## config.mk

```make
export PLATFORM = asap7
export DESIGN_NAME = fetch_unit
export DESIGN_NICKNAME = d
export VERILOG_FILES = /design/src/rtl/cpu_isa_pkg.sv /design/src/rtl/fetch_next_pc.sv /design/src/rtl/fetch_unit.sv
export SDC_FILE = /design/constraint.sdc
export NUM_CORES = 1
export LEC_CHECK = 0
export ABC_AREA = 0
export BUFFER_PORTS_ARGS = -buffer_cell BUFx2_ASAP7_75t_R
export CORE_UTILIZATION = 54
export CORNER = BC
export CTS_CLUSTER_DIAMETER = 10
export DETAILED_ROUTE_END_ITERATION = 10
export GPL_TIMING_DRIVEN = 0
export PLACE_DENSITY = 0.81
export SLEW_MARGIN = 10
export SYNTH_ARGS = -nofsm -noshare
export SYNTH_HDL_FRONTEND = slang
export SYNTH_SLANG_ARGS = --single-unit
```

## constraint.sdc

```tcl
# times in ps, capacitances in fF
create_clock -name clk -period 270 [get_ports clk]
set_input_delay 40.5 -clock clk [delete_from_list [all_inputs] [get_ports clk]]
set_output_delay 40.5 -clock clk [all_outputs]
set_load 2 [all_outputs]
```

## src/rtl/cpu_isa_pkg.sv

```systemverilog
// ISA constants and fetch-stage types shared by the fetch unit and its next-PC logic.
package cpu_isa_pkg;

  localparam logic [5:0] OP_RTYPE = 6'b010100;
  localparam logic [5:0] OP_LW    = 6'b100011;
  localparam logic [5:0] OP_SW    = 6'b101011;
  localparam logic [5:0] OP_ADDI  = 6'b001000;
  localparam logic [5:0] OP_SUBI  = 6'b001001;
  localparam logic [5:0] OP_BEQ   = 6'b000100;
  localparam logic [5:0] OP_J     = 6'b000010;

  localparam int unsigned OpcodeMsb  = 31;
  localparam int unsigned OpcodeLsb  = 26;
  localparam int unsigned JTargetMsb = 25;
  localparam int unsigned JTargetLsb = 0;

  typedef enum logic {
    StRun,
    StFault
  } fetch_state_e;

  // How the fetch registers update this cycle.
  typedef enum logic [1:0] {
    SelLoad,
    SelHold,
    SelSquash,
    SelFault
  } fetch_sel_e;

  // A fetch address is usable only if word aligned and inside the instruction memory.
  function automatic logic pc_illegal(logic [31:0] pc, int unsigned imem_words);
    return (pc[1:0] != 2'b00) || (pc >= imem_words * 4);
  endfunction

endpackage

```

## src/rtl/fetch_next_pc.sv

```systemverilog
// Combinational next-PC selection: redirect, fault, stall, local jump decode, sequential.
module fetch_next_pc
  import cpu_isa_pkg::*;
(
  input  logic [31:0] pc_i,
  input  logic [31:0] instr_i,
  input  logic        redirect_valid_i,
  input  logic [31:0] redirect_pc_i,
  input  logic        redirect_fault_i,
  input  logic        stall_i,
  input  logic        pc_fault_i,
  input  logic        in_fault_i,
  output logic [31:0] pc4_o,
  output logic [31:0] next_pc_o,
  output fetch_sel_e  sel_o
);

  logic        is_jump;
  logic [31:0] jump_tgt;

  assign pc4_o    = pc_i + 32'd4;
  assign is_jump  = (instr_i[OpcodeMsb:OpcodeLsb] == OP_J);
  assign jump_tgt = {pc4_o[31:28], instr_i[JTargetMsb:JTargetLsb], 2'b00};

  always_comb begin
    next_pc_o = pc_i;
    sel_o     = SelHold;
    if (in_fault_i) begin
      // Stall is ignored while faulted; only a redirect moves the PC.
      sel_o = SelFault;
      if (redirect_valid_i) begin
        next_pc_o = redirect_pc_i;
        sel_o     = redirect_fault_i ? SelFault : SelSquash;
      end
    end else if (redirect_valid_i) begin
      next_pc_o = redirect_pc_i;
      sel_o     = SelSquash;
    end else if (pc_fault_i) begin
      sel_o = SelFault;
    end else if (stall_i) begin
      sel_o = SelHold;
    end else begin
      next_pc_o = is_jump ? jump_tgt : pc4_o;
      sel_o     = SelLoad;
    end
  end

endmodule

```

## src/rtl/fetch_unit.sv

```systemverilog
// Instruction fetch stage: owns the PC, the IF/ID pipeline register and the sticky fetch fault.
module fetch_unit
  import cpu_isa_pkg::*;
#(
  parameter logic [31:0] RESET_PC   = 32'd0,
  parameter int unsigned IMEM_WORDS = 200
) (
  input  logic        clk,
  input  logic        rst,
  output logic [31:0] imem_addr,
  input  logic [31:0] imem_instr,
  input  logic        stall,
  input  logic        redirect_valid,
  input  logic [31:0] redirect_pc,
  output logic [31:0] if_id_instr,
  output logic [31:0] if_id_pc4,
  output logic        if_id_valid,
  output logic        fault,
  output logic [31:0] fetch_count
);

  fetch_state_e state_q, state_d;
  logic [31:0]  pc_q, pc_d;
  logic [31:0]  instr_q, instr_d;
  logic [31:0]  pc4_q, pc4_d;
  logic         valid_q, valid_d;
  logic [31:0]  count_q, count_d;

  logic [31:0] pc4;
  logic [31:0] next_pc;
  fetch_sel_e  sel;
  logic        pc_fault;
  logic        redirect_fault;

  assign pc_fault       = pc_illegal(pc_q, IMEM_WORDS);
  assign redirect_fault = pc_illegal(redirect_pc, IMEM_WORDS);

  fetch_next_pc u_next_pc (
    .pc_i             (pc_q),
    .instr_i          (imem_instr),
    .redirect_valid_i (redirect_valid),
    .redirect_pc_i    (redirect_pc),
    .redirect_fault_i (redirect_fault),
    .stall_i          (stall),
    .pc_fault_i       (pc_fault),
    .in_fault_i       (state_q == StFault),
    .pc4_o            (pc4),
    .next_pc_o        (next_pc),
    .sel_o            (sel)
  );

  always_comb begin
    state_d = state_q;
    pc_d    = pc_q;
    instr_d = instr_q;
    pc4_d   = pc4_q;
    valid_d = valid_q;
    count_d = count_q;
    unique case (sel)
      SelLoad: begin
        pc_d    = next_pc;
        instr_d = imem_instr;
        pc4_d   = pc4;
        valid_d = 1'b1;
        count_d = count_q + 32'd1;
      end
      SelHold: ;
      SelSquash: begin
        pc_d    = next_pc;
        valid_d = 1'b0;
        state_d = StRun;
      end
      SelFault: begin
        // Faulting word is never loaded; the PC only moves on a redirect.
        pc_d    = next_pc;
        valid_d = 1'b0;
        state_d = StFault;
      end
      default: ;
    endcase
  end

  always_ff @(posedge clk) begin
    if (rst) begin
      state_q <= StRun;
      pc_q    <= RESET_PC;
      instr_q <= 32'd0;
      pc4_q   <= 32'd0;
      valid_q <= 1'b0;
      count_q <= 32'd0;
    end else begin
      state_q <= state_d;
      pc_q    <= pc_d;
      instr_q <= instr_d;
      pc4_q   <= pc4_d;
      valid_q <= valid_d;
      count_q <= count_d;
    end
  end

  assign imem_addr   = pc_q;
  assign if_id_instr = instr_q;
  assign if_id_pc4   = pc4_q;
  assign if_id_valid = valid_q;
  assign fault       = (state_q == StFault);
  assign fetch_count = count_q;

endmodule

```

Yosys cells after proc, flatten, opt, wreduce, memory -nomap -nowiden:

Cells that the tools add are included.
Widths: inputs -> output; s select.

* add/subtract/negate cells: 2
* multipliers: 0
* div/mod/pow operators: 0
* $lt $le $gt $ge: 2
* eq/ne operators: 6
* shift operators: 0
* multiplexer cells: 14
* bitwise logic cells: 0
* reductions and logical operators: 10

Operators by type and width (number)
* $mux 32: 5
* $ge 32x10->1 const B: 2
* $add 32x1->32 const B: 1
* $add 32x3->32 const B: 1
* $mux 28: 1
* $mux 2: 4
* $reduce_bool 2->1: 4
* $eq 6x2->1 const B: 1
* $eq 2x2->1 const B: 2
* $ne 2x2->1 const B: 2
* $pmux 1 s2: 2
* $reduce_and 4->1: 1
* $reduce_or 3->1: 1
* $logic_not 2->1: 1
* $logic_or 1x1->1: 2
* $mux 1: 2
* $ne 2x1->1 const B: 1
* $reduce_or 2->1: 1

* register bits: 130
* bits in latches: 0
* bits in writable memories: 0
* ROM bits: 0
* bits of input ports: 68
* output and inout bits: 130
* memories: 0

Depth between registers and ports, before layout:

Gate-level depths: netlist (run 1).

* depth after elaboration: 8
* gate-level depth with buffers: 9
* depth with buffers taken out: 6

Cells and area by module:

A second synthesis (run 1) with hierarchy kept.

* cell total of the unflattened synthesis: 938
* area, all modules: 112.514 um2

By module, submodules not included
* fetch_unit: times used 1, cells an instance 628, area an instance 80.642 um2
* fetch_next_pc: times used 1, cells an instance 310, area an instance 31.872 um2

Worst setup path before layout (run 1):

OpenSTA, ideal clock, no wires.

* kind: reg-to-reg
* start point: register pc_q[21], in the netlist imem_addr[21]
* end point: register count_q[19], in the netlist fetch_count[19]
* library setup time: 14.9 ps
* arrival: 225.4 ps
* required time: 255.1 ps
* slack: 29.7 ps
* stages on the path, launching flop included: 9
* buffers on the path: 2
* clock period less this slack: 240.3 ps
* path through: DFFHQNx1 > BUFx6f > AND4x1 > AND5x1 > AND5x2 > BUFx6f > AND5x2 > XNOR2x1 > AND2x4

* cells in the longest elaborated chain, start to end: 6

Ends and longest elaborated chain
* start, declared: line fetch_unit.sv:23 `logic [31:0] pc_q, pc_d;`
* start signal, assigned: line fetch_unit.sv:93 `pc_q <= pc_d;`
* $ge 32x10->1: line cpu_isa_pkg.sv:32 `return (pc[1:0] != 2'b00) || (pc >= imem_words * 4);`
* $logic_or 1x1->1: line cpu_isa_pkg.sv:32
* $mux 2: line fetch_next_pc.sv:38 `end else if (pc_fault_i) begin`
* $mux 2: line fetch_next_pc.sv:35 `end else if (redirect_valid_i) begin`
* $mux 2: line fetch_next_pc.sv:28 `if (in_fault_i) begin`
* $logic_not 2->1: line fetch_unit.sv:59 `unique case (sel)`
* end signal, assigned: line fetch_unit.sv:97 `count_q <= count_d;`
* end, declared: line fetch_unit.sv:27 `logic [31:0] count_q, count_d;`

Every way passes these cells.
A chain may end at the register's enable or synchronous reset.

Worst setup path after layout (run 1):

* start point: register pc_q[22], in the netlist imem_addr[22]
* end point: register count_q[3], in the netlist fetch_count[3]

The elaborated chain is that of the path after synthesis.

==> impl_metrics.env, run 1 <==
export IMPL_yosys_area_share_adder=0
export IMPL_setup_ws_ps=18.4
export IMPL_ff2ff_path_depth=7
export IMPL_grt_util_all_layers=0.129
export IMPL_synthXorXnorAreaFrac=0.0404
export IMPL_ys_seq_area_frac=0.404
export IMPL_cp_depth=7
export IMPL_gp_congestion=0.597
export IMPL_ys_warn_count=1
export IMPL_tritoncts="done"
export IMPL_worstPathMaxFanout=10
export IMPL_arrival_ps=304
export IMPL_drive_gt1_frac=0.502
export IMPL_core_um2=170
export IMPL_cp_slowest_cell="DFFHQNx1"
export IMPL_min_delay_path_class="input pin to register"
export IMPL_syn_inst=752
export IMPL_synth_compound_area_share=0.205
export IMPL_place_ws_ps=11.4
export IMPL_holdPathStages=3
export IMPL_rsz0062_at_grt="no"
export IMPL_start_util=0.552
export IMPL_required_ps=322
export IMPL_ir_drop_v=0.00673
export IMPL_fin_crit_ps=252
export IMPL_grt_max_degree=17
export IMPL_synth_comb_area_leader="simple AND/OR/NAND/NOR gates"
export IMPL_detail_route_antenna_nets=0
export IMPL_worstPathCellList="AND4x1 -> AND5x1 -> AND5x2 -> BUFx6f -> AND3x1 -> XNOR2x1 -> AND2x2"
export IMPL_h_tree_depth=4
export IMPL_post_cts_resized=0
export IMPL_post_drt_wl_per_cell_um=2.21
export IMPL_grt_pass1_vias=7359
export IMPL_fmax_ghz=3.97
export IMPL_avgViaCountPerCell=7.18
export IMPL_die_area_um2=231
export IMPL_placed_area_um2=111
export IMPL_place_hpwl_um=1880
export IMPL_synth_fp_nets=820
export IMPL_powerDensity_nw_per_um2=16200
export IMPL_rows=48
export IMPL_cts_buffers=17
export IMPL_synth_cell_type_count=35
export IMPL_grt_overflow_total=0
export IMPL_p_leak_nw=78.8
export IMPL_die_w_um=15.2
export IMPL_end_kind="register"
export IMPL_setup_worst_path_class="register to register"
export IMPL_skew_ps=3.78
export IMPL_outcome="finished, final reports clean"
export IMPL_port_buffers=197
export IMPL_cap_violations=0
export IMPL_ctsLongestPathBuffers=2
export IMPL_tightest_slew_ps=59.6
export IMPL_syn_avg_cell_area_um2=0.125
export IMPL_cp_num_buf_inv=1
export IMPL_nNetsFinal=1069
export IMPL_ios=198
export IMPL_clockRootBuffer="BUFx4"
export IMPL_drtPass1Iterations=4
export IMPL_worstSkewPairLatency_ps=62
export IMPL_drc=0
export IMPL_finalSetupViolCount=0
export IMPL_finalMaxSlewViolations=0
export IMPL_netlist_area_um2=93.9
export IMPL_slew_headroom=0.814
export IMPL_routed_wl_um=2450
export IMPL_final_area_um2=120
export IMPL_via_count=7965
export IMPL_hold_viol_final=0
export IMPL_synth_seq_cells=130
export IMPL_drt_initial_drc_count=208
export IMPL_cts_clk_slew_worst_paths_ps=12
export IMPL_cts_num_sinks=130
export IMPL_critPathLaunchType="register"
export IMPL_critPathMaxStageDelay_ps=53
export IMPL_die_y_um=15.2
export IMPL_min_period_over_period=0.932
export IMPL_cts_setup_buffers=0
export IMPL_grt_pass1_wl_um=3710
export IMPL_synth_simple_area_share=0.250
export IMPL_crit_family="simple AND/OR/NAND/NOR gates"
export IMPL_diodes=0
export IMPL_setup_tns_ps=0
export IMPL_area_delta_synth_final_pct=27.8
-- timing repair --
action / CTS / global route
hold endpoints to repair: 24 / 9
hold buffers: 24 / 9
setup endpoints to repair: 0 / 0
-- final timing paths --
| path | startpoint | endpoint | slack, ps |
|---|---|---|---|
| hold / removal | redirect_pc[0] | imem_addr[0] | 5 |
| setup reg to reg | imem_addr[22] | fetch_count[3] | 18 |
| setup / recovery | imem_addr[22] | fetch_count[3] | 18 |
| hold reg to reg | if_id_pc4[15] | if_id_pc4[15] | 37 |
-- power breakdown --
part           switching (mW)  internal (mW)
clock                   0.324          0.648
combinational           0.103          0.109
sequential             0.0177          0.745
total                   0.445           1.50
-- state kept, by name, indices dropped and copies added (netlist names) --
register / flops
if_id_pc4: 32
if_id_valid: 1
imem_addr: 32
fetch_count: 32
if_id_instr: 32
fault: 1
-- layout make-up --
| type | count | area [um^2] |
|---|---|---|
| fillers | 923 | 50.1 |
| clock buffers | 25 | 5.98 |
| clock inverters | 7 | 0.554 |
| repair buffers | 230 | 16.8 |
| well taps | 96 | 2.80 |
| inverters | 142 | 6.21 |
| multi-input cells | 438 | 46.4 |
| plain buffers | 42 | 3.34 |
| flip-flops and latches | 130 | 37.9 |
-- synthesized netlist by cell type (all sizes together) --
cell type,n,area share
AO21,21,0.020
XOR2,1,0.0017
OR4,16,0.017
OR3,27,0.025
BUF,42,0.036
AOI221,1,0.0022
AND5,9,0.015
AO222,3,0.0056
AOI22,1,0.0016
AO22,1,0.0014
OR5,15,0.019
OA21,44,0.048
NOR3,4,0.0068
OA211,57,0.071
AND4,20,0.022
AO221,7,0.011
INV,142,0.066
XNOR2,22,0.039
NAND2,9,0.0084
AND3,22,0.021
AND2,33,0.031
NOR2,39,0.036
OR2,50,0.047
NAND3,1,0.0017
DFFHQN,130,0.40
AOI211,2,0.0037
AO32,13,0.016
AOI21,4,0.0050
OAI21,16,0.020
-- cells in the final DEF (no fill, tap or decap), drive strengths merged --
| cell type | instances |
|---|---|
| OR4 | 16 |
| OA211 | 57 |
| AO22 | 1 |
| AND5 | 9 |
| AO32 | 13 |
| OR5 | 15 |
| AND4 | 20 |
| INV | 149 |
| NAND2 | 9 |
| AO221 | 7 |
| NOR2 | 39 |
| OR2 | 50 |
| OR3 | 27 |
| BUF | 297 |
| OA21 | 44 |
| OAI21 | 16 |
| DFFHQN | 130 |
| XNOR2 | 22 |
| AOI221 | 1 |
| AOI21 | 4 |
| AO222 | 3 |
| NAND3 | 1 |
| XOR2 | 1 |
| AOI211 | 2 |
| AO21 | 21 |
| AOI22 | 1 |
| AND2 | 33 |
| AND3 | 22 |
| NOR3 | 4 |
-- per-stage QoR --
stage | hold WS [ps] | utilization | total power [mW] | cells
3_3_place_gp | 36.7 | 0.653 | 0.984 | 1045
2_1_floorplan | 35.8 | - | 0.919 | 752
3_5_place_dp | 36.7 | 0.653 | 0.984 | 1045
5_1_grt | 1.96 | 0.706 | 1.98 | 1110
4_1_cts | 0.216 | 0.702 | 1.95 | 1101
6_report | 4.62 | 0.706 | 1.95 | 1110
-- cells by family (layout without fill, tap and decap cells) --
| logic type | after synthesis | count (layout) |
|---|---|---|
| and+or+nand+nor | 245 | 245 |
| buffers and inverters | 184 | 446 |
| AOI/OAI and AO/OA | 170 | 170 |
| DFF | 130 | 130 |
| xor gates and xnor gates | 23 | 23 |
-- routing by layer --
metal / wire length (um) / track usage / vias up / share of wire
M5: 93 / 0.0372 / 0 / 0.038
M2: 791 / 0.272 / 4075 / 0.32
M7: 0 / 0 / - / 0
M6: 0 / 0 / 0 / 0
M1: - / - / 3052 / -
M4: 396 / 0.0599 / 129 / 0.16
M3: 1170 / 0.260 / 709 / 0.48
-- worst min-delay path: stages --
cell and delay, ps:
BUFx2 11, AO21x1 13, AND2x2 13
Note: power is estimated with default switching activity, not from simulation.
==> inputs of run 2 (changes only) <==
MAX_ROUTING_LAYER = M5   (was not set)
==> run 2 against run 1 <==
Against the previous run: sequential cell count stayed put; combinational power barely moved; critical path type unchanged; global-route usage rose by 3.9 points.
==> impl_metrics.env, run 2 (synthesized netlist as in run 1, its figures left out) <==
export IMPL_cap_violations=0
export IMPL_die_area_um2=231
export IMPL_place_hpwl_um=1880
export IMPL_nNetsFinal=1069
export IMPL_grt_use_m4=0.0509
export IMPL_arrival_ps=304
export IMPL_routed_wl_um=2450
export IMPL_rsz0062_at_grt="no"
export IMPL_final_cells=1110
export IMPL_drive_gt1_frac=0.502
export IMPL_port_buffers=197
export IMPL_powerDensity_nw_per_um2=16200
export IMPL_grt_pass1_vias=7363
export IMPL_final_cell_mix="BUFx2, INVx1, DFFHQNx1"
export IMPL_p_leak_nw=78.8
export IMPL_rr_startpoint="imem_addr[22]"
export IMPL_grt_pass1_wl_um=3710
export IMPL_holdWs_ps=4.40
export IMPL_critPathLaunchType="register"
export IMPL_area_delta_synth_final_pct=27.8
export IMPL_ff2ff_path_depth=7
export IMPL_hold_viol_final=0
export IMPL_ios=198
export IMPL_use_m2=0.280
export IMPL_p_switching_uw=446
export IMPL_end_kind="register"
export IMPL_h_tree_depth=4
export IMPL_power_total_mw=1.95
export IMPL_post_cts_resized=0
export IMPL_finalMaxSlewViolations=0
export IMPL_min_delay_path_class="input pin to register"
export IMPL_tritoncts="done"
export IMPL_fmax_ghz=3.99
export IMPL_clockRootBuffer="BUFx4"
export IMPL_final_area_um2=120
export IMPL_setup_tns_ps=0
export IMPL_post_drt_wl_per_cell_um=2.21
export IMPL_rows=48
export IMPL_cts_clk_slew_worst_paths_ps=12
export IMPL_outcome="finished, final reports clean"
export IMPL_grt_overflow_total=0
export IMPL_ir_drop_v=0.00674
export IMPL_cts_num_sinks=130
export IMPL_min_period_over_period=0.927
export IMPL_avgViaCountPerCell=7.17
export IMPL_drtPass1Iterations=6
export IMPL_detail_route_antenna_nets=0
export IMPL_cts_buffers=17
export IMPL_die_w_um=15.2
export IMPL_cts_setup_buffers=0
export IMPL_worstSkewPairLatency_ps=62
export IMPL_power_frac_clock=0.499
export IMPL_p_comb_frac=0.109
export IMPL_gp_congestion=0.649
export IMPL_setup_worst_path_class="register to register"
export IMPL_via_count=7961
export IMPL_finalSetupViolCount=0
export IMPL_use_m3=0.260
export IMPL_startpoint="imem_addr[22]"
export IMPL_seqPwrFrac=0.392
export IMPL_worstPathMaxFanout=10
export IMPL_grt_max_degree=17
export IMPL_drc=0
export IMPL_r2r_slack_ps=20
export IMPL_ctsLongestPathBuffers=2
export IMPL_grt_busiest_layer="M2"
export IMPL_timing_rr_end="fetch_count[19]"
export IMPL_start_util=0.552
export IMPL_skew_ps=3.77
export IMPL_tightest_slew_ps=60.1
export IMPL_hold_path_startpoint="redirect_pc[0]"
export IMPL_fin_crit_ps=250
export IMPL_mostFrequentLayoutCell="BUFx2"
export IMPL_slew_headroom=0.812
export IMPL_required_ps=324
export IMPL_grt_util_all_layers=0.168
export IMPL_swShare=0.229
export IMPL_diodes=0
export IMPL_internal_power_mw=1.50
export IMPL_cp_endpoint="fetch_count[19]"
export IMPL_die_y_um=15.2
export IMPL_drt_initial_drc_count=221
export IMPL_core_um2=170
export IMPL_placed_cells_incl_taps=1045
export IMPL_placed_area_um2=111
-- run 2: routing by layer --
| layer | wire length [um] | share of wire |
|---|---|---|
| M2 | 830 | 0.34 |
| M3 | 1170 | 0.48 |
| M4 | 356 | 0.15 |
| M5 | 91 | 0.037 |
| M6 | 0 | 0 |
| M7 | 0 | 0 |
-- run 2: layout make-up --
cell class | instances | area (um^2)
Tap cell | 96 | 2.80
Inverter | 142 | 6.21
Buffer | 42 | 3.34
Clock buffer | 25 | 5.98
Fill cell | 923 | 50.1
Clock inverter | 7 | 0.554
Sequential cell | 130 | 37.9
Multi-Input combinational cell | 438 | 46.4
Timing Repair Buffer | 230 | 16.8
-- run 2: how the worst min path moves through the flow --
stage | to | slack [ps] | depth (start not counted)
finish | imem_addr[0] | 4 | 3
global route | imem_addr[0] | 2 | 3
CTS | if_id_instr[4] | 0.2 | 2
detailed placement | if_id_pc4[10] | 37 | 1
global placement | if_id_pc4[10] | 37 | 1
floorplan | if_id_pc4[18] | 36 | 1
-- run 2: what timing repair did --
| action | 4_1_cts | 5_1_grt |
|---|---|---|
| setup endpoints to repair | 0 | 0 |
| hold buffers | 24 | 9 |
| hold endpoints to repair | 24 | 9 |
-- run 2: power groups by stage --
| stage | combinational, mW | sequential (mW) | clock (mW) |
|---|---|---|---|
| after floorplan | 0.138 | 0.782 | 0 |
| after global placement | 0.199 | 0.784 | 0 |
| after detailed placement | 0.200 | 0.784 | 0 |
| after CTS | 0.208 | 0.763 | 0.975 |
| after global routing | 0.220 | 0.763 | 0.999 |
| final | 0.213 | 0.763 | 0.973 |
-- run 2: stage by stage --
step,utilization,worst slack (ps)
6_report,0.706,19.7
4_1_cts,0.702,20.4
2_1_floorplan,-,29.7
5_1_grt,0.706,12.6
3_3_place_gp,0.653,11.3
3_5_place_dp,0.653,11.3
-- run 2: worst max-delay path, stage by stage (launching register included) --
cell and delay (ps):
DFFHQNx1 54, AND4x1 24, AND5x1 35, AND5x2 43
BUFx6f 21, AND5x2 30, XNOR2x1 17, AND2x4 15
==> inputs of run 3 (changes only) <==
clock period = 240 ps   (was 270 ps; I/O delays follow)
==> run 3 against run 2 <==
Against the previous run: die area unchanged; critical path depth did not move; combinational power grew 16%; sequential power increased by 12%; hold slack got worse by 2.7 ps; utilization rose by 0.99 points; setup slack worse by 18 ps; fmax up 5.1%; register-to-register slack worse by 18 ps; clock power hardly changed; power increased by 8.1%; sequential share of layout area down 0.39 points; critical path type unchanged; highest routed layer unchanged.
==> impl_metrics.env, run 3 (synthesized netlist as in run 1, its figures left out) <==
export IMPL_outcome="finished, final reports clean"
export IMPL_setup_tns_ps=0
export IMPL_critPathMaxStageDelay_ps=50
export IMPL_core_um2=170
export IMPL_holdPathEnd="imem_addr[1]"
export IMPL_hold_viol_final=0
export IMPL_cap_violations=0
export IMPL_place_hpwl_um=1850
export IMPL_tritoncts="done"
export IMPL_fin_crit_ps=238
export IMPL_dr_wl_m4_um=328
export IMPL_start_util=0.552
export IMPL_area_delta_synth_final_pct=29.6
export IMPL_avgViaCountPerCell=7.04
export IMPL_drc=0
export IMPL_crit_top_cell="OR2x2"
export IMPL_fmax_ghz=4.20
export IMPL_mostFrequentLayoutCell="BUFx2"
export IMPL_drtPass1Iterations=4
export IMPL_highest_layer="M5"
export IMPL_fin_util=0.715
export IMPL_min_period_over_period=0.992
export IMPL_setup_worst_path_class="register to register"
export IMPL_setup_ws_ps=1.80
export IMPL_cts_clk_slew_worst_paths_ps=12
export IMPL_port_buffers=197
export IMPL_slew_headroom=0.800
export IMPL_worstPathMaxFanout=7
export IMPL_holdPathStages=3
export IMPL_m3_wirelength_um=1150
export IMPL_diodes=0
export IMPL_multi_input_area_um2=46.7
export IMPL_arrival_ps=296
export IMPL_powerDensity_nw_per_um2=17300
export IMPL_worstPathCellList="OR4x1 -> OR3x2 -> OR2x2 -> BUFx2 -> OR5x1 -> AND5x1 -> OR2x2"
export IMPL_cts_buffers=17
export IMPL_cts_num_sinks=130
export IMPL_die_y_um=15.2
export IMPL_cp_slowest_cell="DFFHQNx2"
export IMPL_via_count=7947
export IMPL_placed_cells_incl_taps=1045
export IMPL_drive_gt1_frac=0.518
export IMPL_drt_initial_drc_count=237
export IMPL_rows=48
export IMPL_die_area_um2=231
export IMPL_grt_pass1_vias=7279
export IMPL_die_w_um=15.2
export IMPL_post_drt_wl_per_cell_um=2.15
export IMPL_skew_ps=4.02
export IMPL_fillers=869
export IMPL_critPathLaunchType="register"
export IMPL_worstSkewPairLatency_ps=62
export IMPL_grt_overflow_total=0
export IMPL_m2_length_um=858
export IMPL_timing_rr_end="imem_addr[21]"
export IMPL_rr_startpoint="imem_addr[2]"
export IMPL_ctsLongestPathBuffers=2
export IMPL_gp_congestion=0.658
export IMPL_grt_util_all_layers=0.166
export IMPL_holdWs_ps=1.75
export IMPL_detail_route_antenna_nets=0
export IMPL_placed_area_um2=111
export IMPL_tightest_slew_ps=63.8
export IMPL_finalSetupViolCount=0
export IMPL_hold_path_startpoint="redirect_pc[1]"
export IMPL_end_kind="register"
export IMPL_h_tree_depth=4
export IMPL_grt_pass1_wl_um=3680
export IMPL_p_leak_nw=80.4
export IMPL_finalMaxSlewViolations=0
export IMPL_clockRootBuffer="BUFx4"
export IMPL_ff2ff_path_depth=7
export IMPL_final_area_um2=122
export IMPL_required_ps=297
export IMPL_r2r_slack_ps=2
export IMPL_power_total_mw=2.11
export IMPL_grt_max_degree=17
export IMPL_min_delay_path_class="input pin to register"
export IMPL_final_seq_area_um2=38.0
export IMPL_final_cell_mix="BUFx2, INVx1, DFFHQNx1"
export IMPL_ir_drop_v=0.00823
export IMPL_place_ws_ps=-14.6
export IMPL_nNetsFinal=1088
export IMPL_ios=198
export IMPL_final_cells=1129
export IMPL_routed_wl_um=2430
[run 3: cell count changes in the layout (fill, tap and decap cells not counted), sizes merged]
cell	delta
INV	+1
BUF	+16
CKINVDC	+2
[run 3: how the worst max path moves through the flow]
stage / from / slack (ps) / depth (start not counted) / endpoint
finish: imem_addr[2] / 2 / 7 / imem_addr[21]
global route: imem_addr[2] / -0.2 / 7 / imem_addr[21]
floorplan: imem_addr[21] / 5 / 8 / fetch_count[19]
detailed placement: redirect_valid / -15 / 7 / if_id_pc4[9]
CTS: imem_addr[2] / -2 / 6 / imem_addr[15]
global placement: redirect_valid / -14 / 7 / if_id_pc4[7]
[run 3: final cells by class]
cell class / count / share of cell area
Buffer: 41 / 0.0265
Clock buffer: 22 / 0.0406
Clock inverter: 10 / 0.0114
Inverter: 142 / 0.0510
Multi-Input combinational cell: 438 / 0.384
Sequential cell: 130 / 0.312
Tap cell: 96 / 0.0230
Timing Repair Buffer: 250 / 0.152
[run 3: timing repair]
item	4_1_cts	5_1_grt
setup buffers	8	8
endpoints found under the hold margin	34	2
pin swaps	1	4
setup endpoints to repair	20	41
gates resized for setup	4	5
cloned	1	0
hold buffers	34	2
[run 3: where the power goes]
group          internal [mW]  switching [mW]  total, mW  leakage (nW)
Clock                  0.617           0.383       1.00          5.56
Sequential             0.838          0.0189      0.857          21.5
Combinational          0.128           0.120      0.248          53.4
[run 3: metal layers]
| layer | up-vias | GRT usage |
|---|---|---|
| M1 | 3088 | - |
| M2 | 4087 | 0.278 |
| M3 | 659 | 0.256 |
| M4 | 113 | 0.0492 |
| M5 | 0 | 0.0391 |
| M6 | 0 | - |
| M7 | - | - |
[run 3: worst max-delay path: cells and delay by family, from the launching register on]
kind / cells / cell delay, ps
and+or+nand+nor: 6 / 160
buffers and inverters: 1 / 21
DFF: 1 / 50
